This design was run with modified .lib files in place of the original ASAP7 PDK's. Gate delays, capacitances and power were changed (see the excerpt below), so these are not the results of the original ASAP7. The PDK's .lef, .gds and wire RC files are unchanged.

[src/rtl/bus_interconnect_if.sv]
// Native-bus bundle between one picorv32-style master, the interconnect and its slaves.
// The slave modport is the interconnect's view; the master modport is the environment's view.
interface bus_interconnect_if #(
    parameter int NUM_SLAVES = 4
) ();
    logic                       m_valid;
    logic                       m_ready;
    logic [31:0]                m_addr;
    logic [31:0]                m_wdata;
    logic [3:0]                 m_wstrb;
    logic [31:0]                m_rdata;

    logic [NUM_SLAVES-1:0]      s_valid;
    logic [NUM_SLAVES-1:0]      s_ready;
    logic [31:0]                s_addr;
    logic [31:0]                s_wdata;
    logic [3:0]                 s_wstrb;
    logic [32*NUM_SLAVES-1:0]   s_rdata;

    modport slave (
        input  m_valid, m_addr, m_wdata, m_wstrb, s_ready, s_rdata,
        output m_ready, m_rdata, s_valid, s_addr, s_wdata, s_wstrb
    );

    modport master (
        output m_valid, m_addr, m_wdata, m_wstrb, s_ready, s_rdata,
        input  m_ready, m_rdata, s_valid, s_addr, s_wdata, s_wstrb
    );
endinterface

[src/rtl/bus_interconnect.sv]
// Single-master address-decoding interconnect with slave wait timeout and error reporting.
// state  | meaning
// IDLE   | waiting for m_valid; request latched and decoded on acceptance
// ACCESS | s_valid asserted to the selected slave, wait counter running
// RESP   | m_ready pulse to the master, then back to IDLE
module bus_interconnect #(
    parameter int          NUM_SLAVES = 4,
    parameter int          SEL_LSB    = 28,
    parameter int          SEL_W      = 4,
    parameter int          TIMEOUT    = 255,
    parameter logic [31:0] ERR_DATA   = 32'hDEAD_BEEF
) (
    input  logic                 clk,
    input  logic                 resetn,
    bus_interconnect_if.slave    bus,
    output logic                 err_irq,
    output logic [31:0]          err_addr,
    output logic [15:0]          err_count
);
    typedef enum logic [1:0] {IDLE, ACCESS, RESP} state_t;

    localparam logic [15:0] WAIT_LAST = 16'(TIMEOUT - 1);

    state_t                 state;
    logic [15:0]            wait_cnt;
    logic [31:0]            sel_idx;
    logic                   sel_hit;
    logic [NUM_SLAVES-1:0]  sel_onehot;
    logic                   ready_sel;
    logic [31:0]            rdata_sel;
    logic [15:0]            err_count_next;

    always_comb begin
        sel_idx    = 32'(bus.m_addr[SEL_LSB +: SEL_W]);
        sel_hit    = sel_idx < 32'(NUM_SLAVES);
        sel_onehot = '0;
        for (int i = 0; i < NUM_SLAVES; i++) begin
            sel_onehot[i] = (sel_idx == 32'(i));
        end
    end

    // s_valid is one-hot on the selected slave during ACCESS, so it doubles as the
    // ready/rdata select and other slaves' s_ready can never complete a transfer.
    always_comb begin
        ready_sel = |(bus.s_ready & bus.s_valid);
        rdata_sel = '0;
        for (int i = 0; i < NUM_SLAVES; i++) begin
            if (bus.s_valid[i]) begin
                rdata_sel = bus.s_rdata[32*i +: 32];
            end
        end
        err_count_next = (err_count == 16'hFFFF) ? err_count : err_count + 16'd1;
    end

    always_ff @(posedge clk) begin
        if (!resetn) begin
            state       <= IDLE;
            wait_cnt    <= '0;
            bus.m_ready <= 1'b0;
            bus.m_rdata <= '0;
            bus.s_valid <= '0;
            bus.s_addr  <= '0;
            bus.s_wdata <= '0;
            bus.s_wstrb <= '0;
            err_irq     <= 1'b0;
            err_addr    <= '0;
            err_count   <= '0;
        end else begin
            bus.m_ready <= 1'b0;
            err_irq     <= 1'b0;
            case (state)
                IDLE: begin
                    if (bus.m_valid) begin
                        bus.s_addr  <= bus.m_addr;
                        bus.s_wdata <= bus.m_wdata;
                        bus.s_wstrb <= bus.m_wstrb;
                        if (sel_hit) begin
                            bus.s_valid <= sel_onehot;
                            wait_cnt    <= '0;
                            state       <= ACCESS;
                        end else begin
                            bus.m_rdata <= ERR_DATA;
                            bus.m_ready <= 1'b1;
                            err_irq     <= 1'b1;
                            err_addr    <= bus.m_addr;
                            err_count   <= err_count_next;
                            state       <= RESP;
                        end
                    end
                end
                ACCESS: begin
                    // A ready arriving on the final wait cycle wins over the timeout.
                    if (ready_sel) begin
                        bus.m_rdata <= rdata_sel;
                        bus.s_valid <= '0;
                        bus.m_ready <= 1'b1;
                        state       <= RESP;
                    end else if (wait_cnt == WAIT_LAST) begin
                        wait_cnt    <= wait_cnt + 16'd1;
                        bus.m_rdata <= ERR_DATA;
                        bus.s_valid <= '0;
                        bus.m_ready <= 1'b1;
                        err_irq     <= 1'b1;
                        err_addr    <= bus.s_addr;
                        err_count   <= err_count_next;
                        state       <= RESP;
                    end else begin
                        wait_cnt <= wait_cnt + 16'd1;
                    end
                end
                RESP: begin
                    state <= IDLE;
                end
                default: begin
                    state <= IDLE;
                end
            endcase
        end
    end
endmodule

[src/flat_wrapper.sv]
// flat-port wrapper written by rule: the top's interface ports become plain ports
module bus_interconnect_flat 
#(
    parameter int          NUM_SLAVES = 4,
    parameter int          SEL_LSB    = 28,
    parameter int          SEL_W      = 4,
    parameter int          TIMEOUT    = 255,
    parameter logic [31:0] ERR_DATA   = 32'hDEAD_BEEF
)
  (clk, resetn, err_irq, err_addr, err_count, bus_m_valid, bus_m_addr, bus_m_wdata, bus_m_wstrb, bus_s_ready, bus_s_rdata, bus_m_ready, bus_m_rdata, bus_s_valid, bus_s_addr, bus_s_wdata, bus_s_wstrb);
  bus_interconnect_if #(.NUM_SLAVES(NUM_SLAVES)) bus_i ();
  input  logic clk;
  input  logic resetn;
  output logic err_irq;
  output logic [31:0] err_addr;
  output logic [15:0] err_count;
  input wire logic [$bits(bus_i.m_valid)-1:0] bus_m_valid;
  input wire logic [$bits(bus_i.m_addr)-1:0] bus_m_addr;
  input wire logic [$bits(bus_i.m_wdata)-1:0] bus_m_wdata;
  input wire logic [$bits(bus_i.m_wstrb)-1:0] bus_m_wstrb;
  input wire logic [$bits(bus_i.s_ready)-1:0] bus_s_ready;
  input wire logic [$bits(bus_i.s_rdata)-1:0] bus_s_rdata;
  output wire logic [$bits(bus_i.m_ready)-1:0] bus_m_ready;
  output wire logic [$bits(bus_i.m_rdata)-1:0] bus_m_rdata;
  output wire logic [$bits(bus_i.s_valid)-1:0] bus_s_valid;
  output wire logic [$bits(bus_i.s_addr)-1:0] bus_s_addr;
  output wire logic [$bits(bus_i.s_wdata)-1:0] bus_s_wdata;
  output wire logic [$bits(bus_i.s_wstrb)-1:0] bus_s_wstrb;
  assign bus_i.m_valid = bus_m_valid;
  assign bus_i.m_addr = bus_m_addr;
  assign bus_i.m_wdata = bus_m_wdata;
  assign bus_i.m_wstrb = bus_m_wstrb;
  assign bus_i.s_ready = bus_s_ready;
  assign bus_i.s_rdata = bus_s_rdata;
  assign bus_m_ready = bus_i.m_ready;
  assign bus_m_rdata = bus_i.m_rdata;
  assign bus_s_valid = bus_i.s_valid;
  assign bus_s_addr = bus_i.s_addr;
  assign bus_s_wdata = bus_i.s_wdata;
  assign bus_s_wstrb = bus_i.s_wstrb;
  bus_interconnect #(.NUM_SLAVES(NUM_SLAVES), .SEL_LSB(SEL_LSB), .SEL_W(SEL_W), .TIMEOUT(TIMEOUT), .ERR_DATA(ERR_DATA)) u_core (.clk(clk), .resetn(resetn), .bus(bus_i), .err_irq(err_irq), .err_addr(err_addr), .err_count(err_count));
endmodule
[config.mk]
export PLATFORM = asap7
export DESIGN_NAME = bus_interconnect_flat
export DESIGN_NICKNAME = d
export VERILOG_FILES = /design/src/rtl/bus_interconnect_if.sv /design/src/rtl/bus_interconnect.sv /design/src/flat_wrapper.sv
export SDC_FILE = /design/constraint.sdc
export NUM_CORES = 1
export LEC_CHECK = 0
export ABC_AREA = 0
export BC_NLDM_LIB_FILES = /design/modified/asap7sc7p5t_AO_RVT_FF_nldm_211120.lib /design/modified/asap7sc7p5t_INVBUF_RVT_FF_nldm_220122.lib /design/modified/asap7sc7p5t_OA_RVT_FF_nldm_211120.lib /design/modified/asap7sc7p5t_SIMPLE_RVT_FF_nldm_211120.lib /design/modified/asap7sc7p5t_SEQ_RVT_FF_nldm_220123.lib
export BUFFER_PORTS_ARGS = -buffer_cell BUFx2_ASAP7_75t_R
export CELL_PAD_IN_SITES_DETAIL_PLACEMENT = 1
export CELL_PAD_IN_SITES_GLOBAL_PLACEMENT = 2
export CORE_AREA = 2.5 2.5 17.8 29.3
export CORNER = BC
export DETAILED_ROUTE_END_ITERATION = 8
export DIE_AREA = 0 0 20.3 31.8
export PLACE_DENSITY_LB_ADDON = 0.1
export SYNTH_ARGS = -nofsm -noshare
export SYNTH_HDL_FRONTEND = slang
export SYNTH_SLANG_ARGS = --single-unit
export TNS_END_PERCENT = 5
[constraint.sdc]
# times in ps, capacitances in fF
create_clock -name clk -period 215 [get_ports clk]
set_input_delay 0 -clock clk [delete_from_list [all_inputs] [get_ports clk]]
set_output_delay 0 -clock clk [all_outputs]
set_load 2 [all_outputs]
[asap7_excerpts/config.mk]
# Some lines of asap7/config.mk
# The design's config.mk overrides what is set with ?=.
export DONT_USE_CELLS          = *x1p*_ASAP7* *xp*_ASAP7*
export DONT_USE_CELLS          += SDF* ICG*
export IO_PLACER_H             ?= M4
export IO_PLACER_V             ?= M5
export PLACE_DENSITY ?= 0.60
export MIN_ROUTING_LAYER       ?= M2
export MIN_CLK_ROUTING_LAYER   ?= M4
export MAX_ROUTING_LAYER       ?= M7
[asap7_excerpts/tech.lef]
# Some lines of asap7/lef/asap7_tech_1x_201209.lef
LAYER M2
  TYPE ROUTING ;
  DIRECTION HORIZONTAL ;
  WIDTH 0.018 ;
  PITCH 0.045 0.036 ;
END M2
LAYER M3
  TYPE ROUTING ;
  DIRECTION VERTICAL ;
  PITCH 0.036 ;
  WIDTH 0.018 ;
END M3
LAYER M4
  TYPE ROUTING ;
  DIRECTION HORIZONTAL ;
  PITCH 0.048 ;
  WIDTH 0.024 ;
END M4
LAYER M5
  TYPE ROUTING ;
  DIRECTION VERTICAL ;
  PITCH 0.048 ;
  WIDTH 0.024 ;
END M5
LAYER M6
  TYPE ROUTING ;
  DIRECTION HORIZONTAL ;
  PITCH 0.064 ;
  WIDTH 0.032 ;
END M6
LAYER M7
  TYPE ROUTING ;
  DIRECTION VERTICAL ;
  PITCH 0.064 ;
  WIDTH 0.032 ;
  TYPE ROUTING ;
  DIRECTION VERTICAL ;
END M7
# Some lines of asap7/lef/asap7sc7p5t_28_R_1x_220121a.lef
SITE asap7sc7p5t
  CLASS CORE ;
  SIZE 0.054 BY 0.270 ;
END asap7sc7p5t
[asap7_excerpts/setRC.tcl]
# Some lines of asap7/setRC.tcl
# Resistance in kohm and capacitance in fF, per um of wire. Final timing uses extracted values instead.
set_layer_rc -layer M2 -resistance 4.62311E-02 -capacitance 1.84542E-01
set_layer_rc -layer M3 -resistance 3.63251E-02 -capacitance 1.53955E-01
set_layer_rc -layer M4 -resistance 2.03083E-02 -capacitance 1.89434E-01
set_layer_rc -layer M5 -resistance 1.93005E-02 -capacitance 1.71593E-01
set_layer_rc -layer M6 -resistance 1.18619E-02 -capacitance 1.76146E-01
set_layer_rc -layer M7 -resistance 1.25311E-02 -capacitance 1.47030E-01
set_wire_rc -signal -resistance 3.23151E-02 -capacitance 1.73323E-01
set_wire_rc -clock -resistance 5.13971E-02 -capacitance 1.44549E-01
[asap7_excerpts/modified/cells.lib]
/* modified .lib: these are not the original PDK's values */
/* An excerpt, not the whole library; the values are the modified ones that the flow read. It holds,
   for a selection of cell families, the type with the most total area after synthesis (run 1). It
   also covers part of the worst setup path after layout (run 1). Delay tables are given for some
   arcs of that path, cut to the rows and columns near its slews and loads. The other tables are
   samples, cut to their first index points. Units and nominal conditions, the same in each file,
   are given once. Other cells, attributes and tables are omitted. */
/* /design/modified/asap7sc7p5t_AO_RVT_FF_nldm_211120.lib (modified) */
library (asap7sc7p5t_AO_RVT_FF_nldm_211120) {
  delay_model : table_lookup;
  capacitive_load_unit (1,ff);
  leakage_power_unit : "1pW";
  time_unit : "1ps";
  voltage_unit : "1V";
  nom_voltage : 0.77;
  lu_table_template (delay_template_7x7_x1) {
    variable_1 : input_net_transition;
    variable_2 : total_output_net_capacitance;
  }
  cell (AO221x1_ASAP7_75t_R) {
    area : 0.1458;
    leakage_power () {
      value : 43.4751;
    }
    pin (Y) {
      direction : output;
      function : "(A1 * A2) + (B1 * B2) + (C)";
      max_capacitance : 46.08;
    }
    pin (A1) {
      direction : input;
      capacitance : 0.48769;
    }
    pin (A2) {
      direction : input;
      capacitance : 0.455897;
    }
    pin (B1) {
      direction : input;
      capacitance : 0.530505;
    }
    pin (B2) {
      direction : input;
      capacitance : 0.499955;
    }
    pin (C) {
      direction : input;
      capacitance : 0.497003;
    }
  }
  cell (AO31x2_ASAP7_75t_R) {
    area : 0.23328;
    pin (Y) {
      direction : output;
      function : "(A1 * A2 * A3) + (B)";
      max_capacitance : 92.16;
      timing () {
        related_pin : "A3";
        timing_sense : positive_unate;
        timing_type : combinational;
        cell_rise (delay_template_7x7_x1) {
          index_1 ("10, 20");
          index_2 ("2.88, 5.76, 11.52");
          values ( \
            "13.4137, 16.4817, 22.0544", \
            "14.2622, 17.3419, 22.923" \
          );
        }
      }
    }
    pin (A1) {
      direction : input;
      capacitance : 1.15005;
    }
    pin (A2) {
      direction : input;
      capacitance : 1.07663;
    }
    pin (A3) {
      direction : input;
      capacitance : 1.06727;
    }
    pin (B) {
      direction : input;
      capacitance : 0.926253;
    }
  }
}
/* /design/modified/asap7sc7p5t_INVBUF_RVT_FF_nldm_220122.lib (modified) */
library (asap7sc7p5t_INVBUF_RVT_FF_nldm_211120) {
  lu_table_template (delay_template_7x7_x1) {
    variable_1 : input_net_transition;
    variable_2 : total_output_net_capacitance;
  }
  cell (BUFx2_ASAP7_75t_R) {
    area : 0.0729;
    leakage_power () {
      value : 72.1922;
    }
    pin (Y) {
      direction : output;
      function : "A";
      max_capacitance : 92.16;
      timing () {
        related_pin : "A";
        timing_sense : positive_unate;
        timing_type : combinational;
        cell_rise (delay_template_7x7_x1) {
          index_1 ("10, 20");
          index_2 ("1.44, 2.88, 5.76");
          values ( \
            "13.3688, 15.5142, 19.3305", \
            "15.9102, 18.0422, 21.8489" \
          );
        }
      }
    }
    pin (A) {
      direction : input;
      capacitance : 0.600124;
    }
  }
  cell (INVx1_ASAP7_75t_R) {
    area : 0.04374;
    leakage_power () {
      value : 24.4622;
    }
    pin (Y) {
      direction : output;
      function : "!A";
      max_capacitance : 46.08;
      timing () {
        related_pin : "A";
        timing_sense : negative_unate;
        timing_type : combinational;
        cell_rise (delay_template_7x7_x1) {
          index_1 ("5, 10");
          index_2 ("0.72, 1.44");
          values ( \
            "3.34624, 4.6186", \
            "4.2985, 5.70207" \
          );
        }
      }
    }
    pin (A) {
      direction : input;
      capacitance : 0.731576;
    }
  }
}
/* /design/modified/asap7sc7p5t_OA_RVT_FF_nldm_211120.lib (modified) */
library (asap7sc7p5t_OA_RVT_FF_nldm_211120) {
  lu_table_template (delay_template_7x7_x1) {
    variable_1 : input_net_transition;
    variable_2 : total_output_net_capacitance;
  }
  power_lut_template (power_template_7x7_x1) {
    variable_1 : input_transition_time;
    variable_2 : total_output_net_capacitance;
  }
  cell (OA211x2_ASAP7_75t_R) {
    area : 0.11664;
    leakage_power () {
      value : 49.4415;
    }
    pin (Y) {
      direction : output;
      function : "(A1 * B * C) + (A2 * B * C)";
      max_capacitance : 92.16;
      timing () {
        related_pin : "A2";
        timing_sense : positive_unate;
        timing_type : combinational;
        cell_rise (delay_template_7x7_x1) {
          index_1 ("10, 20, 40");
          index_2 ("1.44, 2.88");
          values ( \
            "23.9344, 27.3387", \
            "27.3049, 30.6862", \
            "32.2632, 35.7297" \
          );
        }
      }
      internal_power () {
        related_pin : "C";
        when : "(!A1 * A2 * B)";
        rise_power (power_template_7x7_x1) {
          index_1 ("5, 10, 20");
          index_2 ("1.44, 2.88, 5.76");
          values ( \
            "0.270896, 0.277977, 0.288877", \
            "0.268383, 0.275225, 0.286219", \
            "0.265265, 0.271046, 0.274417" \
          );
        }
      }
    }
    pin (A1) {
      direction : input;
      capacitance : 0.487049;
    }
    pin (A2) {
      direction : input;
      capacitance : 0.513377;
    }
    pin (B) {
      direction : input;
      capacitance : 0.393315;
    }
    pin (C) {
      direction : input;
      capacitance : 0.402535;
    }
  }
  cell (OA21x2_ASAP7_75t_R) {
    area : 0.10206;
    pin (Y) {
      direction : output;
      function : "(A1 * B) + (A2 * B)";
      max_capacitance : 92.16;
      timing () {
        related_pin : "A2";
        timing_sense : positive_unate;
        timing_type : combinational;
        cell_rise (delay_template_7x7_x1) {
          index_1 ("5, 10, 20");
          index_2 ("1.44, 2.88");
          values ( \
            "18.105, 21.1269", \
            "19.7452, 22.7666", \
            "22.9894, 26.0029" \
          );
        }
      }
    }
    pin (A1) {
      direction : input;
      capacitance : 0.556521;
    }
    pin (A2) {
      direction : input;
      capacitance : 0.583641;
    }
    pin (B) {
      direction : input;
      capacitance : 0.572689;
    }
  }
}
/* /design/modified/asap7sc7p5t_SIMPLE_RVT_FF_nldm_211120.lib (modified) */
library (asap7sc7p5t_SIMPLE_RVT_FF_nldm_250407) {
  lu_table_template (delay_template_7x7) {
    variable_1 : input_net_transition;
    variable_2 : total_output_net_capacitance;
  }
  power_lut_template (power_template_7x7) {
    variable_1 : input_transition_time;
    variable_2 : total_output_net_capacitance;
  }
  cell (AND2x2_ASAP7_75t_R) {
    area : 0.08748;
    cell_leakage_power : 83.1644;
    leakage_power () {
      value : 83.1644;
    }
    pin (Y) {
      direction : output;
      function : "(A * B)";
      max_capacitance : 92.16;
    }
    pin (A) {
      direction : input;
      capacitance : 0.407179;
    }
    pin (B) {
      direction : input;
      capacitance : 0.415448;
    }
  }
  cell (AND4x1_ASAP7_75t_R) {
    area : 0.10206;
    pin (Y) {
      direction : output;
      function : "(A * B * C * D)";
      max_capacitance : 46.08;
      timing () {
        related_pin : "B";
        timing_sense : positive_unate;
        timing_type : combinational;
        cell_rise (delay_template_7x7) {
          index_1 ("10, 20");
          index_2 ("0.72, 1.44, 2.88");
          values ( \
            "21.8855, 24.858, 29.8349", \
            "23.9133, 26.8794, 31.8567" \
          );
        }
      }
    }
    pin (A) {
      direction : input;
      capacitance : 0.473465;
    }
    pin (B) {
      direction : input;
      capacitance : 0.441978;
    }
    pin (C) {
      direction : input;
      capacitance : 0.44072;
    }
    pin (D) {
      direction : input;
      capacitance : 0.45364;
    }
  }
  cell (AND5x2_ASAP7_75t_R) {
    area : 0.2916;
    pin (Y) {
      direction : output;
      function : "(A * B * C * D * E)";
      max_capacitance : 368.64;
      timing () {
        related_pin : "E";
        timing_sense : positive_unate;
        timing_type : combinational;
        cell_rise (delay_template_7x7) {
          index_1 ("10, 20");
          index_2 ("5.76, 11.52, 23.04");
          values ( \
            "37.8191, 47.182, 63.8266", \
            "39.0886, 48.4512, 65.1064" \
          );
        }
      }
    }
    pin (A) {
      direction : input;
      capacitance : 0.782374;
    }
    pin (B) {
      direction : input;
      capacitance : 0.747792;
    }
    pin (C) {
      direction : input;
      capacitance : 0.770681;
    }
    pin (D) {
      direction : input;
      capacitance : 0.746705;
    }
    pin (E) {
      direction : input;
      capacitance : 0.738266;
    }
  }
  cell (NAND2x1_ASAP7_75t_R) {
    area : 0.08748;
    cell_leakage_power : 59.8787;
    leakage_power () {
      value : 59.8787;
    }
    pin (Y) {
      direction : output;
      function : "(!A) + (!B)";
      max_capacitance : 46.08;
      timing () {
        related_pin : "A";
        timing_sense : negative_unate;
        timing_type : combinational;
        cell_rise (delay_template_7x7) {
          index_1 ("5, 10, 20");
          index_2 ("0.72, 1.44");
          values ( \
            "6.4366, 8.09848", \
            "7.797, 9.46881", \
            "10.2043, 12.1934" \
          );
        }
      }
      internal_power () {
        related_pin : "B";
        rise_power (power_template_7x7) {
          index_1 ("5, 10, 20");
          index_2 ("0.72, 1.44, 2.88");
          values ( \
            "0.300431, 0.328468, 0.354121", \
            "0.274011, 0.298336, 0.326629", \
            "0.26467, 0.279222, 0.298745" \
          );
        }
      }
    }
    pin (A) {
      direction : input;
      capacitance : 1.01424;
    }
    pin (B) {
      direction : input;
      capacitance : 1.01572;
    }
  }
  cell (NOR2x1_ASAP7_75t_R) {
    area : 0.08748;
    cell_leakage_power : 38.992;
    leakage_power () {
      value : 38.992;
    }
    pin (Y) {
      direction : output;
      function : "(!A * !B)";
      max_capacitance : 46.08;
      timing () {
        related_pin : "A";
        timing_sense : negative_unate;
        timing_type : combinational;
        cell_rise (delay_template_7x7) {
          index_1 ("5, 10");
          index_2 ("0.72, 1.44, 2.88");
          values ( \
            "6.31528, 8.07355, 11.5125", \
            "7.44964, 9.26403, 12.7202" \
          );
        }
      }
    }
    pin (A) {
      direction : input;
      capacitance : 0.958707;
    }
    pin (B) {
      direction : input;
      capacitance : 0.971687;
    }
  }
  cell (OR4x1_ASAP7_75t_R) {
    area : 0.10206;
    cell_leakage_power : 60.0953;
    leakage_power () {
      value : 60.0953;
    }
    pin (Y) {
      direction : output;
      function : "(A) + (B) + (C) + (D)";
      max_capacitance : 46.08;
      timing () {
        related_pin : "A";
        timing_sense : positive_unate;
        timing_type : combinational;
        cell_rise (delay_template_7x7) {
          index_1 ("5, 10, 20");
          index_2 ("0.72, 1.44, 2.88");
          values ( \
            "6.64561, 8.01775, 10.5911", \
            "7.59515, 8.96894, 11.5498", \
            "8.90406, 10.3052, 12.9081" \
          );
        }
      }
    }
    pin (A) {
      direction : input;
      capacitance : 0.578098;
    }
    pin (B) {
      direction : input;
      capacitance : 0.540008;
    }
    pin (C) {
      direction : input;
      capacitance : 0.538854;
    }
    pin (D) {
      direction : input;
      capacitance : 0.55479;
    }
  }
  cell (XNOR2x2_ASAP7_75t_R) {
    area : 0.16038;
    cell_leakage_power : 140.472;
    leakage_power () {
      value : 140.472;
    }
    pin (Y) {
      direction : output;
      function : "(A * B) + (!A * !B)";
      max_capacitance : 92.16;
      timing () {
        related_pin : "A";
        timing_sense : non_unate;
        timing_type : combinational;
        cell_rise (delay_template_7x7) {
          index_1 ("5, 10, 20");
          index_2 ("1.44, 2.88, 5.76");
          values ( \
            "19.6985, 21.8526, 25.7198", \
            "20.7962, 22.9553, 26.8187", \
            "22.7173, 24.8737, 28.747" \
          );
        }
      }
    }
    pin (A) {
      direction : input;
      capacitance : 0.85497;
    }
    pin (B) {
      direction : input;
      capacitance : 0.801329;
    }
  }
}
/* /design/modified/asap7sc7p5t_SEQ_RVT_FF_nldm_220123.lib (modified) */
library (asap7sc7p5t_SEQ_RVT_FF_nldm_220123) {
  lu_table_template (delay_template_7x7) {
    variable_1 : input_net_transition;
    variable_2 : total_output_net_capacitance;
  }
  power_lut_template (passive_power_template_7x1) {
    variable_1 : input_transition_time;
  }
  cell (DFFHQNx1_ASAP7_75t_R) {
    area : 0.2916;
    leakage_power () {
      value : 106.996;
    }
    pin (QN) {
      direction : output;
      function : "IQN";
      max_capacitance : 46.08;
      timing () {
        related_pin : "CLK";
        timing_sense : non_unate;
        timing_type : rising_edge;
        cell_rise (delay_template_7x7) {
          index_1 ("10, 20");
          index_2 ("2.88, 5.76, 11.52");
          values ( \
            "26.884, 32.4577, 42.2002", \
            "28.4691, 34.0312, 43.7649" \
          );
        }
      }
    }
    pin (CLK) {
      direction : input;
      capacitance : 0.51679;
      internal_power () {
        when : "(!D * !QN)";
        fall_power (passive_power_template_7x1) {
          index_1 ("5, 10, 20");
          values ( \
            "0.883225, 0.876096, 0.86975" \
          );
        }
      }
    }
    pin (D) {
      direction : input;
      capacitance : 0.615136;
    }
    ff (IQN,IQNN) {
      clocked_on : "CLK";
      next_state : "!D";
    }
  }
}
The following results are with the modified .lib, not the original.
### Cells and area after synthesis (run 1), for the excerpt's cell types

Cells by type
* DFFHQNx1: count 172, area 50.155 um^2
* OA211x2: count 134, area 15.630 um^2
* NAND2x1: count 112, area 9.798 um^2
* AO221x1: count 56, area 8.165 um^2
* INVx1: count 168, area 7.348 um^2
* BUFx2: count 72, area 5.249 um^2
* OA21x2: count 38, area 3.878 um^2
* AND2x2: count 22, area 1.925 um^2
* OR4x1: count 11, area 1.123 um^2
* AND4x1: count 9, area 0.919 um^2
* NOR2x1: count 7, area 0.612 um^2
* XNOR2x2: count 2, area 0.321 um^2
* AND5x2: count 1, area 0.292 um^2
* AO31x2: count 1, area 0.233 um^2
* other types (20): count 145, area 18.123 um^2
* all cells: count 950, area 123.770 um^2

### Cell delays on the worst setup path of the routed design (run 1)

Loads are pin plus wire capacitance. Wire resistance can move a delay away from a plain table lookup.

* kind: reg2reg
* launch clock arrival: 56.7 ps

Arc by arc
* DFFHQNx1: arc CLK to QN, edge in and out rise to rise, input wire delay 0.0 ps, input transition 10.6 ps, fanout 4, load 3.25 fF, cell delay 27.6 ps, arrival at the output 84.2 ps
* AND4x1: arc B to Y, edge in and out rise to rise, input wire delay 0.2 ps, input transition 17.4 ps, fanout 1, load 0.81 fF, cell delay 23.7 ps, arrival at the output 108.2 ps
* AND5x2: arc E to Y, edge in and out rise to rise, input wire delay 0.1 ps, input transition 11.1 ps, fanout 1, load 1.35 fF, cell delay 30.8 ps, arrival at the output 139.0 ps
* AO31x2: arc A3 to Y, edge in and out rise to rise, input wire delay 0.1 ps, input transition 12.1 ps, fanout 7, load 6.28 fF, cell delay 16.9 ps, arrival at the output 156.0 ps
* OA21x2: arc A2 to Y, edge in and out rise to rise, input wire delay 0.3 ps, input transition 17.5 ps, fanout 1, load 1.42 fF, cell delay 22.1 ps, arrival at the output 178.5 ps
* BUFx6f: arc A to Y, edge in and out rise to rise, input wire delay 0.1 ps, input transition 10.4 ps, fanout 34, load 29.29 fF, cell delay 20.4 ps, arrival at the output 199.0 ps
* OA211x2: arc A2 to Y, edge in and out rise to rise, input wire delay 6.7 ps, input transition 39.1 ps, fanout 1, load 0.87 fF, cell delay 30.6 ps, arrival at the output 236.3 ps
* BUFx2: arc A to Y, edge in and out rise to rise, input wire delay 0.1 ps, input transition 10.6 ps, fanout 1, load 0.92 fF, cell delay 12.7 ps, arrival at the output 249.1 ps

* arrival time: 249.2 ps
* data required time: 264.9 ps
* path slack: 15.7 ps

The following results are with the modified .lib, not the original.
==> qor.csv, run 1 <==
stage;metric;value;unit
floorplan;Ports;357;
synth;Post-synth top cells;172 x DFFHQNx1, 168 x INVx1, 134 x OA211x2, 112 x NAND2x1, 72 x BUFx2;
route;M3 WL;2030;µm
synth;post-synthesis cell type count;34;
synth;sequential share of the synthesized area;40.5;%
cells_and_area;fillers;2876;
power;Worst VDD drop;0.00859;V
route;M2 WL;1820;µm
route;vias per inst;6.44;
floorplan;die height;31.8;µm
global_routing;first-pass GRT wire length;6880;µm
critical_path;CP Capture Type;flip-flop;
route;wire length per cell;2.60;µm
route;DRC;0;
cells_and_area;antenna diode count;0;
timing;RSZ-0062 raised after global routing;no;
floorplan;placeable core area;403;µm²
synth;top post-synthesis cells by area;DFFHQNx1 41%, OA211x2 13%, NAND2x1 7.9%, AO221x1 6.6%, INVx1 5.9%;
cells_and_area;fin nets;1836;
place;gpl congestion;0.559;
synth;post-synth top area share;40.5;%
synth;#FFs+latches synth;172;
synth;most frequent cell after synthesis;DFFHQNx1;
power;Leakage;0.0837;µW
timing;Worst Tran Pin Value;97.1;ps
cells_and_area;synth-to-layout area growth;50.7;%
power;sw power;1040;µW
clocking;Clock Latency Late Sink;57;ps
clocking;clock-pin slew on the worst setup and hold paths;11;ps
critical_path;crit path kind;flip-flop to flip-flop;
route;final WL;4790;µm
cells_and_area;fraction of layout cells with a size suffix above 1;60.0;%
power;Int Power;2860;µW
job;max_cap viols;0;
timing;final slew viol count;0;
critical_path;CP bufs+invs;2;
synth;syn nets;1153;
route;routed wl M4;795;µm
synth;synth warn;1;
timing;Clock Skew;5.66;ps
global_routing;vias in the first global route;11400;
critical_path;Worst EP required;265;ps
timing;fin crit period;199;ps
timing;setup violators final;0;
global_routing;largest net degree at the start of global routing;49;
timing;Achievable Freq;5020;MHz
synth;synthesized netlist cell count;950;
critical_path;Max Fanout on Critical Path;34;
synth;Synth Flop Type;DFFHQNx1;
power;Seq pwr share;43.5;%
clocking;CTS buffer count;17;
clocking;post-CTS setup buffers;0;
cells_and_area;post-layout util;46.3;%
global_routing;GRT Total Usage;8.54;%
clocking;Clock Path Buffers;2;
critical_path;Critical Path, Cell by Cell;AND4x1 -> AND5x2 -> AO31x2 -> OA21x2 -> BUFx6f -> OA211x2 -> BUFx2;
clocking;Clock Tree Root;BUFx8;
synth;Synth async-reset ratio;0;%
critical_path;CP startpoint kind;flip-flop;
critical_path;slowest stage delay, CP;31;ps
timing;final setup TNS;0;ps
synth;Syn Std Cell Area;124;µm²
critical_path;slowest stage cell on the critical path;AND5x2;
route;via count;11900;
clocking;PostCTS Resize Cnt;0;
place;DPL Wire Length;3410;µm
synth;synthesized area per cell;0.130;µm²
outcome;outcome;complete, no violations;
timing;Max transition margin;69.7;%
floorplan;row count;98;
power;logic gate share of total power;20.6;%
clocking;CTS tree;done;
route;Post-DRT Antenna Nets;0;
place;IO buf count;356;
global_routing;gr ovfl total;0;
timing;period utilization;92.7;%
route;Starting DRT DRC Count;282;
power;PwrDens;20900;nW/µm²
power;Sw Ratio;26.6;%
floorplan;Die Width;20.3;µm
floorplan;die area;646;µm²
timing;final hold violations;0;
worst_hold_path;hold crit path type;input port to flip-flop;
clocking;Sink Count;172;
critical_path;CP Data Arrival Time;249;ps
power;Clock power frac;35.9;%
floorplan;effective utilization at floorplan;30.7;%
critical_path;CP delay by family, top;compound AO/OA/AOI/OAI gates;
clocking;H-tree Lvls;4;
route;drt first pass iters;4;
synth;cell taking the most area after synthesis;DFFHQNx1;
layer usage:
layer	vias to the layer above	global-route usage, %	part of all wire, %
M5	0	2.09	3.0
M7	-	0	0
M2	6406	17.4	38
M1	4698	-	-
M3	663	15.4	42
M6	0	0	0
M4	95	7.32	17
flip-flops by register name (all words and copies together) (netlist names):
name and cells:
u_core.err_count 16, u_core.bus.m_rdata 32, u_core.bus.s_addr 32, u_core.err_irq 1, u_core.bus.s_wstrb 4, u_core.bus.s_valid 4
u_core.bus.s_wdata 32, u_core.err_addr 32, u_core.state 2, u_core.wait_cnt 16, u_core.bus.m_ready 1
layout by cell type, fill, tap and decap left out, drive strengths merged:
master / count
AND2: 22
AND3: 19
AND4: 10
AND5: 4
AO21: 18
AO221: 56
AO31: 1
AOI21: 4
AOI211: 33
AOI22: 10
BUF: 762
CKINVDC: 5
DFFHQN: 172
INV: 175
NAND2: 112
NAND3: 1
NOR2: 7
NOR3: 1
OA21: 38
OA211: 134
OAI21: 15
OAI22: 8
OR2: 8
OR3: 12
OR4: 11
OR5: 5
XNOR2: 2
XOR2: 1
what timing repair did:
action / 4_1_cts / 5_1_grt
hold buffers: 298 / 63
hold endpoints to repair: 161 / 29
endpoints found under the setup margin: 0 / 1
through the flow:
step                      area, µm²  setup WS, ps  std cells  hold slack [ps]  power (µW)
after floorplan                 124          27.9        950             11.2        2150
after global placement          152          23.3       1448             23.2        2390
after detailed placement        152          21.6       1448             23.2        2390
after CTS                       182          17.7       1778            -19.4        3900
after global routing            186          5.66       1842            0.144        4000
final                           186          15.7       1842             1.33        3890
layout make-up:
class | count | area (µm²) | share of cell area (%)
flip-flops and latches | 172 | 50.2 | 26.9
clock buffers | 20 | 6.02 | 3.23
multi-input cells | 532 | 60.2 | 32.3
repair buffers | 742 | 54.7 | 29.4
well taps | 196 | 5.72 | 3.07
clock inverters | 12 | 2.26 | 1.21
inverters | 168 | 7.35 | 3.94
cells by family (layout without fill, tap and decap cells):
kind of cell	Yosys count	after routing	share of synthesized area, %
buffers and inverters	247	942	10.9
AO/OA/AOI/OAI	317	317	32.4
flip-flops	172	172	40.5
AND/OR/NAND/NOR	211	212	15.8
XOR/XNOR	3	3	0.389
worst reg2reg max path, stage delays in order, from the launching register on:
cell	delay, ps
DFFHQNx1	28
AND4x1	24
AND5x2	31
AO31x2	17
OA21x2	22
BUFx6f	21
OA211x2	37
BUFx2	13
power groups by stage:
stage          logic, µW  registers, µW  clock network (µW)
6_report             803           1690                1400
5_1_grt              849           1700                1460
4_1_cts              786           1690                1420
3_5_place_dp         658           1730                   0
3_3_place_gp         656           1730                   0
2_1_floorplan        428           1720                   0
path summary, 6_finish.rpt:
kind / depth (start not counted) / slack [ps] / to / start
setup / recovery: 7 / 16 / u_core.bus.m_rdata[6] / u_core.wait_cnt[13]
hold / removal: 7 / 1 / u_core.wait_cnt[2] / bus_s_ready[3]
hold reg to reg: 1 / 24 / u_core.err_count[15] / u_core.err_count[15]
setup reg to reg: 7 / 16 / u_core.bus.m_rdata[6] / u_core.wait_cnt[13]
No activity file was read; power rests on OpenSTA's default activity.
==> run 2, diff against run 1 <==
Settings changed: CORE_AREA 2.5 2.5 17.8 29.3 to 2.5 2.5 16.8 31.1, DIE_AREA 0 0 20.3 31.8 to 0 0 19.3 33.6.
The following results are with the modified .lib, not the original.
==> run 2 against run 1 <==
Sequential power hardly changed. Largest power group unchanged. Critical endpoint is now u_core.bus.m_rdata[21]. Critical path type unchanged. Core utilization about the same. Non-clock buffer count rose by 9. Highest routed layer unchanged.
==> qor.csv, run 2 (same netlist as run 1, synthesis figures left out) <==
stage;metric;value;unit
global_routing;vias in the first global route;11200;
floorplan;die height;33.6;µm
timing;final critical-path setup slack;10.2;ps
power;logic gate share of total power;20.7;%
route;DRC;0;
global_routing;gr ovfl total;0;
worst_hold_path;WHS Path Cells;5;
global_routing;GRT Total Usage;8.23;%
place;Place WS;21.5;ps
floorplan;effective utilization at floorplan;30.6;%
power;Clock power frac;35.8;%
cells_and_area;synth-to-layout area growth;51.0;%
global_routing;M2 usage;17.8;%
clocking;CTS tree;done;
global_routing;GR Util M4;6.59;%
power;Seq pwr share;43.5;%
floorplan;placeable core area;404;µm²
timing;RSZ-0062 raised after global routing;no;
clocking;CTS buffer count;17;
floorplan;Ports;357;
floorplan;row count;105;
critical_path;Worst EP required;267;ps
global_routing;M3 Resource Use GR;14.4;%
cells_and_area;commonest non-fill, non-tap cell in the layout;BUFx2;
floorplan;Die Width;19.3;µm
worst_hold_path;hold path start;resetn;
clocking;Clock Path Buffers;2;
clocking;clock-pin slew on the worst setup and hold paths;10;ps
timing;final slew viol count;0;
critical_path;CP Data Arrival Time;257;ps
clocking;Clock Latency Late Sink;58;ps
critical_path;crit path kind;flip-flop to flip-flop;
cells_and_area;fin nets;1844;
cells_and_area;most frequent cells in the layout;726 x BUFx2, 172 x DFFHQNx1, 168 x INVx1;
worst_hold_path;Hold Path Sink;u_core.wait_cnt[15];
timing;setup violators final;0;
power;sw power;1010;µW
critical_path;reg2reg start;u_core.bus.s_valid[0];
place;gpl congestion;0.537;
clocking;H-tree Lvls;4;
worst_hold_path;hold crit path type;input port to flip-flop;
route;Starting DRT DRC Count;337;
critical_path;worst reg2reg path depth;9;
global_routing;first-pass GRT wire length;6680;µm
critical_path;RR Endpoint;u_core.bus.m_rdata[21];
floorplan;die area;648;µm²
timing;fin crit period;205;ps
place;IO buf count;356;
clocking;Sink Count;172;
timing;Clock Skew;5.72;ps
clocking;post-CTS setup buffers;0;
critical_path;CP Capture Type;flip-flop;
route;via count;11800;
job;max_cap viols;0;
route;Post-DRT Antenna Nets;0;
timing;period utilization;95.2;%
global_routing;gr busiest metal;M2;
critical_path;Max Fanout on Critical Path;32;
critical_path;reg2reg setup slack;10;ps
route;final WL;4620;µm
route;wire length per cell;2.48;µm
power;Leakage;0.0839;µW
power;PwrDens;20800;nW/µm²
timing;Max transition margin;50.7;%
timing;Achievable Freq;4880;MHz
clocking;Clock Tree Root;BUFx8;
cells_and_area;fraction of layout cells with a size suffix above 1;60.2;%
critical_path;CP startpoint kind;flip-flop;
global_routing;largest net degree at the start of global routing;65;
route;drt first pass iters;4;
power;Int Power;2880;µW
power;Worst VDD drop;0.00800;V
power;Sw Ratio;25.9;%
timing;final hold violations;0;
timing;Worst Tran Pin Value;158;ps
route;vias per inst;6.35;
outcome;outcome;complete, no violations;
cells_and_area;antenna diode count;0;
place;DPL Wire Length;3290;µm
timing;final setup TNS;0;ps
==> run 2: changes by cell type in the layout (fill, tap and decap cells not counted), moves of 2 or more <==
| cell | delta |
|---|---|
| BUFx2 | +8 |
| CKINVDCx5p33 | -3 |
| INVx2 | +2 |
| INVx4 | +2 |
==> run 2: power groups by stage <==
stage          combinational (µW)  sequential, µW  clock [µW]
3_5_place_dp                  659            1730           0
2_1_floorplan                 428            1720           0
4_1_cts                       790            1690        1420
5_1_grt                       850            1700        1450
3_3_place_gp                  655            1730           0
6_report                      805            1690        1400
==> run 2: timing repair <==
item                                   CTS  global route
resized for setup                        0             0
endpoints found under the hold margin  147            32
hold buffers                           303            67
==> run 2: cell type report <==
type | instances | area [µm²]
multi-input combinational | 531 | 60.1
clock inverter | 12 | 1.44
sequential | 172 | 50.2
timing repair buffer | 751 | 55.4
tap | 210 | 6.12
inverter | 168 | 7.35
fill | 2873 | 217
clock buffer | 20 | 6.27
==> run 2: per-stage QoR <==
stage	instances	utilization, %	hold WS (ps)	cell area, µm²	total power (µW)
6_report	1864	46.2	2.43	187	3890
5_1_grt	1864	46.2	0.466	187	4000
4_1_cts	1797	45.0	-19.7	182	3900
3_5_place_dp	1462	37.7	23.1	152	2390
3_3_place_gp	1462	37.7	22.8	152	2390
2_1_floorplan	950	-	11.2	124	2150
==> run 2: worst max-delay path by stage <==
| stage | startpoint | end | slack, ps |
|---|---|---|---|
| 2_1_floorplan | u_core.wait_cnt[0] | u_core.err_count[7] | 28 |
| 3_3_place_gp | u_core.wait_cnt[13] | u_core.err_count[8] | 20 |
| 3_5_place_dp | u_core.wait_cnt[13] | u_core.err_count[8] | 21 |
| 4_1_cts | u_core.wait_cnt[13] | u_core.bus.m_rdata[27] | 11 |
| 5_1_grt | u_core.bus.s_valid[0] | u_core.bus.m_rdata[19] | 3 |
| 6_report | u_core.bus.s_valid[0] | u_core.bus.m_rdata[21] | 10 |
==> run 2: layer usage <==
metal	wire [µm]	up-vias
M4	738	109
M7	0	-
M5	134	0
M6	0	0
M1	-	4712
M2	1850	6334
M3	1890	686
==> run 2: critical path, stage by stage, from the launching register on <==
cell and delay [ps]:
DFFHQNx1 21, INVx1 8, AOI22x1 9, BUFx2 17, AO21x1 23, BUFx3 31, AO221x1 23, BUFx2 12
OA211x2 29, BUFx2 13
==> run 3, diff against run 2 <==
--- a/config.mk
+++ b/config.mk
@@ -15,5 +15,5 @@
 export DETAILED_ROUTE_END_ITERATION = 8
 export DIE_AREA = 0 0 19.3 33.6
-export PLACE_DENSITY_LB_ADDON = 0.1
+export PLACE_DENSITY = 0.88
 export SYNTH_ARGS = -nofsm -noshare
 export SYNTH_HDL_FRONTEND = slang
==> constraint.sdc (replaced) <==
# times in ps, capacitances in fF
create_clock -name clk -period 215 [get_ports clk]
set_input_delay 21.5 -clock clk [delete_from_list [all_inputs] [get_ports clk]]
set_output_delay 21.5 -clock clk [all_outputs]
set_load 2 [all_outputs]
The following results are with the modified .lib, not the original.
==> run 3 against run 2 <==
Cell count fell by 14%. Register-to-register slack improved by 11 ps. Die area unchanged. Via count down 7.2%. Sequential cell count unchanged. Hold slack improved by 1.2 ps. Combinational power is 13% lower. Worst setup slack improved by 11 ps. Non-clock buffer count down 252. Sequential power is essentially flat. Maximum frequency grew 5.7%. Clock power increased by 4%.
==> qor.csv, run 3 (same netlist as run 1, synthesis figures left out) <==
stage;metric;value;unit
outcome;outcome;complete, no violations;
floorplan;effective utilization at floorplan;30.6;%
clocking;Clock Tree Root;BUFx8;
power;Leakage;0.0730;µW
route;M3 WL;1900;µm
timing;final hold violations;0;
cells_and_area;commonest non-fill, non-tap cell in the layout;BUFx2;
critical_path;CP Capture Type;flip-flop;
route;M2 WL;1590;µm
timing;RSZ-0062 raised after global routing;no;
timing;Max transition margin;65.1;%
power;Final Power;3840;µW
power;PwrDens;22800;nW/µm²
global_routing;largest net degree at the start of global routing;54;
place;IO buf count;356;
global_routing;GRT Total Usage;8.10;%
clocking;Clock Latency Late Sink;58;ps
clocking;Clock Path Buffers;2;
global_routing;gr ovfl total;0;
critical_path;crit path kind;flip-flop to flip-flop;
timing;setup violators final;0;
timing;final setup TNS;0;ps
critical_path;RR Endpoint;u_core.err_count[8];
timing;final slew viol count;0;
place;DPL Wire Length;3420;µm
timing;period utilization;90.1;%
route;via count;11000;
timing;Clock Skew;6.08;ps
worst_hold_path;Hold Path Sink;u_core.bus.s_addr[26];
critical_path;reg2reg start;u_core.wait_cnt[13];
timing;Achievable Freq;5160;MHz
critical_path;Critical Path, Cell by Cell;AND4x1 -> AND5x2 -> AO31x2 -> AND4x2 -> AND5x1 -> AO21x1;
route;final WL;4500;µm
clocking;post-CTS setup buffers;0;
floorplan;Ports;357;
critical_path;CP delay by family, top;simple AND/OR/NAND/NOR gates;
cells_and_area;synth-to-layout area growth;36.4;%
critical_path;worst reg2reg path depth;6;
route;drt first pass iters;5;
floorplan;row count;105;
cells_and_area;fin nets;1592;
global_routing;first-pass GRT wire length;6500;µm
clocking;CTS tree;done;
critical_path;slowest stage delay, CP;43;ps
cells_and_area;most frequent cells in the layout;474 x BUFx2, 172 x DFFHQNx1, 168 x INVx1;
critical_path;CP bufs+invs;0;
timing;fin crit period;194;ps
clocking;clock-pin slew on the worst setup and hold paths;12;ps
floorplan;Die Width;19.3;µm
place;gpl congestion;0.548;
critical_path;Crit. path cell count;6;
worst_hold_path;hold crit path type;input port to flip-flop;
critical_path;Worst EP required;264;ps
route;Starting DRT DRC Count;361;
job;max_cap viols;0;
floorplan;die height;33.6;µm
clocking;Sink Count;172;
floorplan;placeable core area;404;µm²
critical_path;CP startpoint kind;flip-flop;
timing;Worst Tran Pin Value;112;ps
route;DRC;0;
global_routing;vias in the first global route;10600;
cells_and_area;antenna diode count;0;
worst_hold_path;WHS Path Cells;3;
clocking;CTS buffer count;17;
route;Post-DRT Antenna Nets;0;
route;wire length per cell;2.79;µm
critical_path;slowest stage cell on the critical path;AND4x2;
critical_path;Max Fanout on Critical Path;13;
cells_and_area;fraction of layout cells with a size suffix above 1;53.1;%
route;vias per inst;6.81;
critical_path;CP Data Arrival Time;242;ps
floorplan;die area;648;µm²
critical_path;reg2reg setup slack;21;ps
clocking;H-tree Lvls;4;
power;Worst VDD drop;0.00832;V
route;routed wl M4;833;µm
worst_hold_path;hold path start;bus_m_addr[26];
==> run 3: tightest hold or removal path: cells and delay by family <==
| family | cells | cell delay, ps |
|---|---|---|
| compound gates | 1 | 25 |
| buf+inv | 2 | 22 |
==> run 3: final cells by class <==
cell class                      instances  area (µm²)
Clock buffer                           22        6.66
Clock inverter                         10        1.37
Fill cell                            2590         235
Inverter                              168        7.35
Multi-Input combinational cell        531        60.1
Sequential cell                       172        50.2
Tap cell                              210        6.12
Timing Repair Buffer                  499        37.1
==> run 3: worst max path at each step <==
stage,start,end,slack (ps)
after floorplan,u_core.wait_cnt[0],u_core.err_count[7],28
after global placement,u_core.wait_cnt[13],u_core.err_count[8],24
after detailed placement,u_core.wait_cnt[13],u_core.err_count[8],23
after CTS,u_core.wait_cnt[13],u_core.err_count[8],22
after global routing,u_core.wait_cnt[13],u_core.err_count[8],17
final,u_core.wait_cnt[13],u_core.err_count[8],21
==> run 3: layer usage <==
layer,vias up,track usage [%],share of wire [%]
M7,-,0,0
M6,0,0,0
M5,2,2.47,3.9
M4,115,6.88,19
M3,720,14.6,42
M2,5939,16.1,35
M1,4208,-,-
==> run 3: power by group <==
group | internal (µW) | total, µW | switching, µW
combinational | 366 | 703 | 337
clock | 859 | 1450 | 588
sequential | 1630 | 1690 | 67.2
total | 2850 | 3840 | 992
==> run 3: repair_timing <==
action / CTS / global route
hold buffers: 116 / 1
endpoints found under the hold margin: 110 / 1
resized for setup: 0 / 0
==> run 3: per-stage QoR <==
step	cell area, µm²	instances	utilization, %	hold slack (ps)	setup slack (ps)
after floorplan	124	950	-	22.2	27.9
after global placement	152	1463	37.7	22.8	23.9
after detailed placement	152	1463	37.7	23.3	23.0
after CTS	169	1611	41.8	0.0295	22.3
after global routing	169	1612	41.8	0.257	17.3
final	169	1612	41.8	3.63	21.4
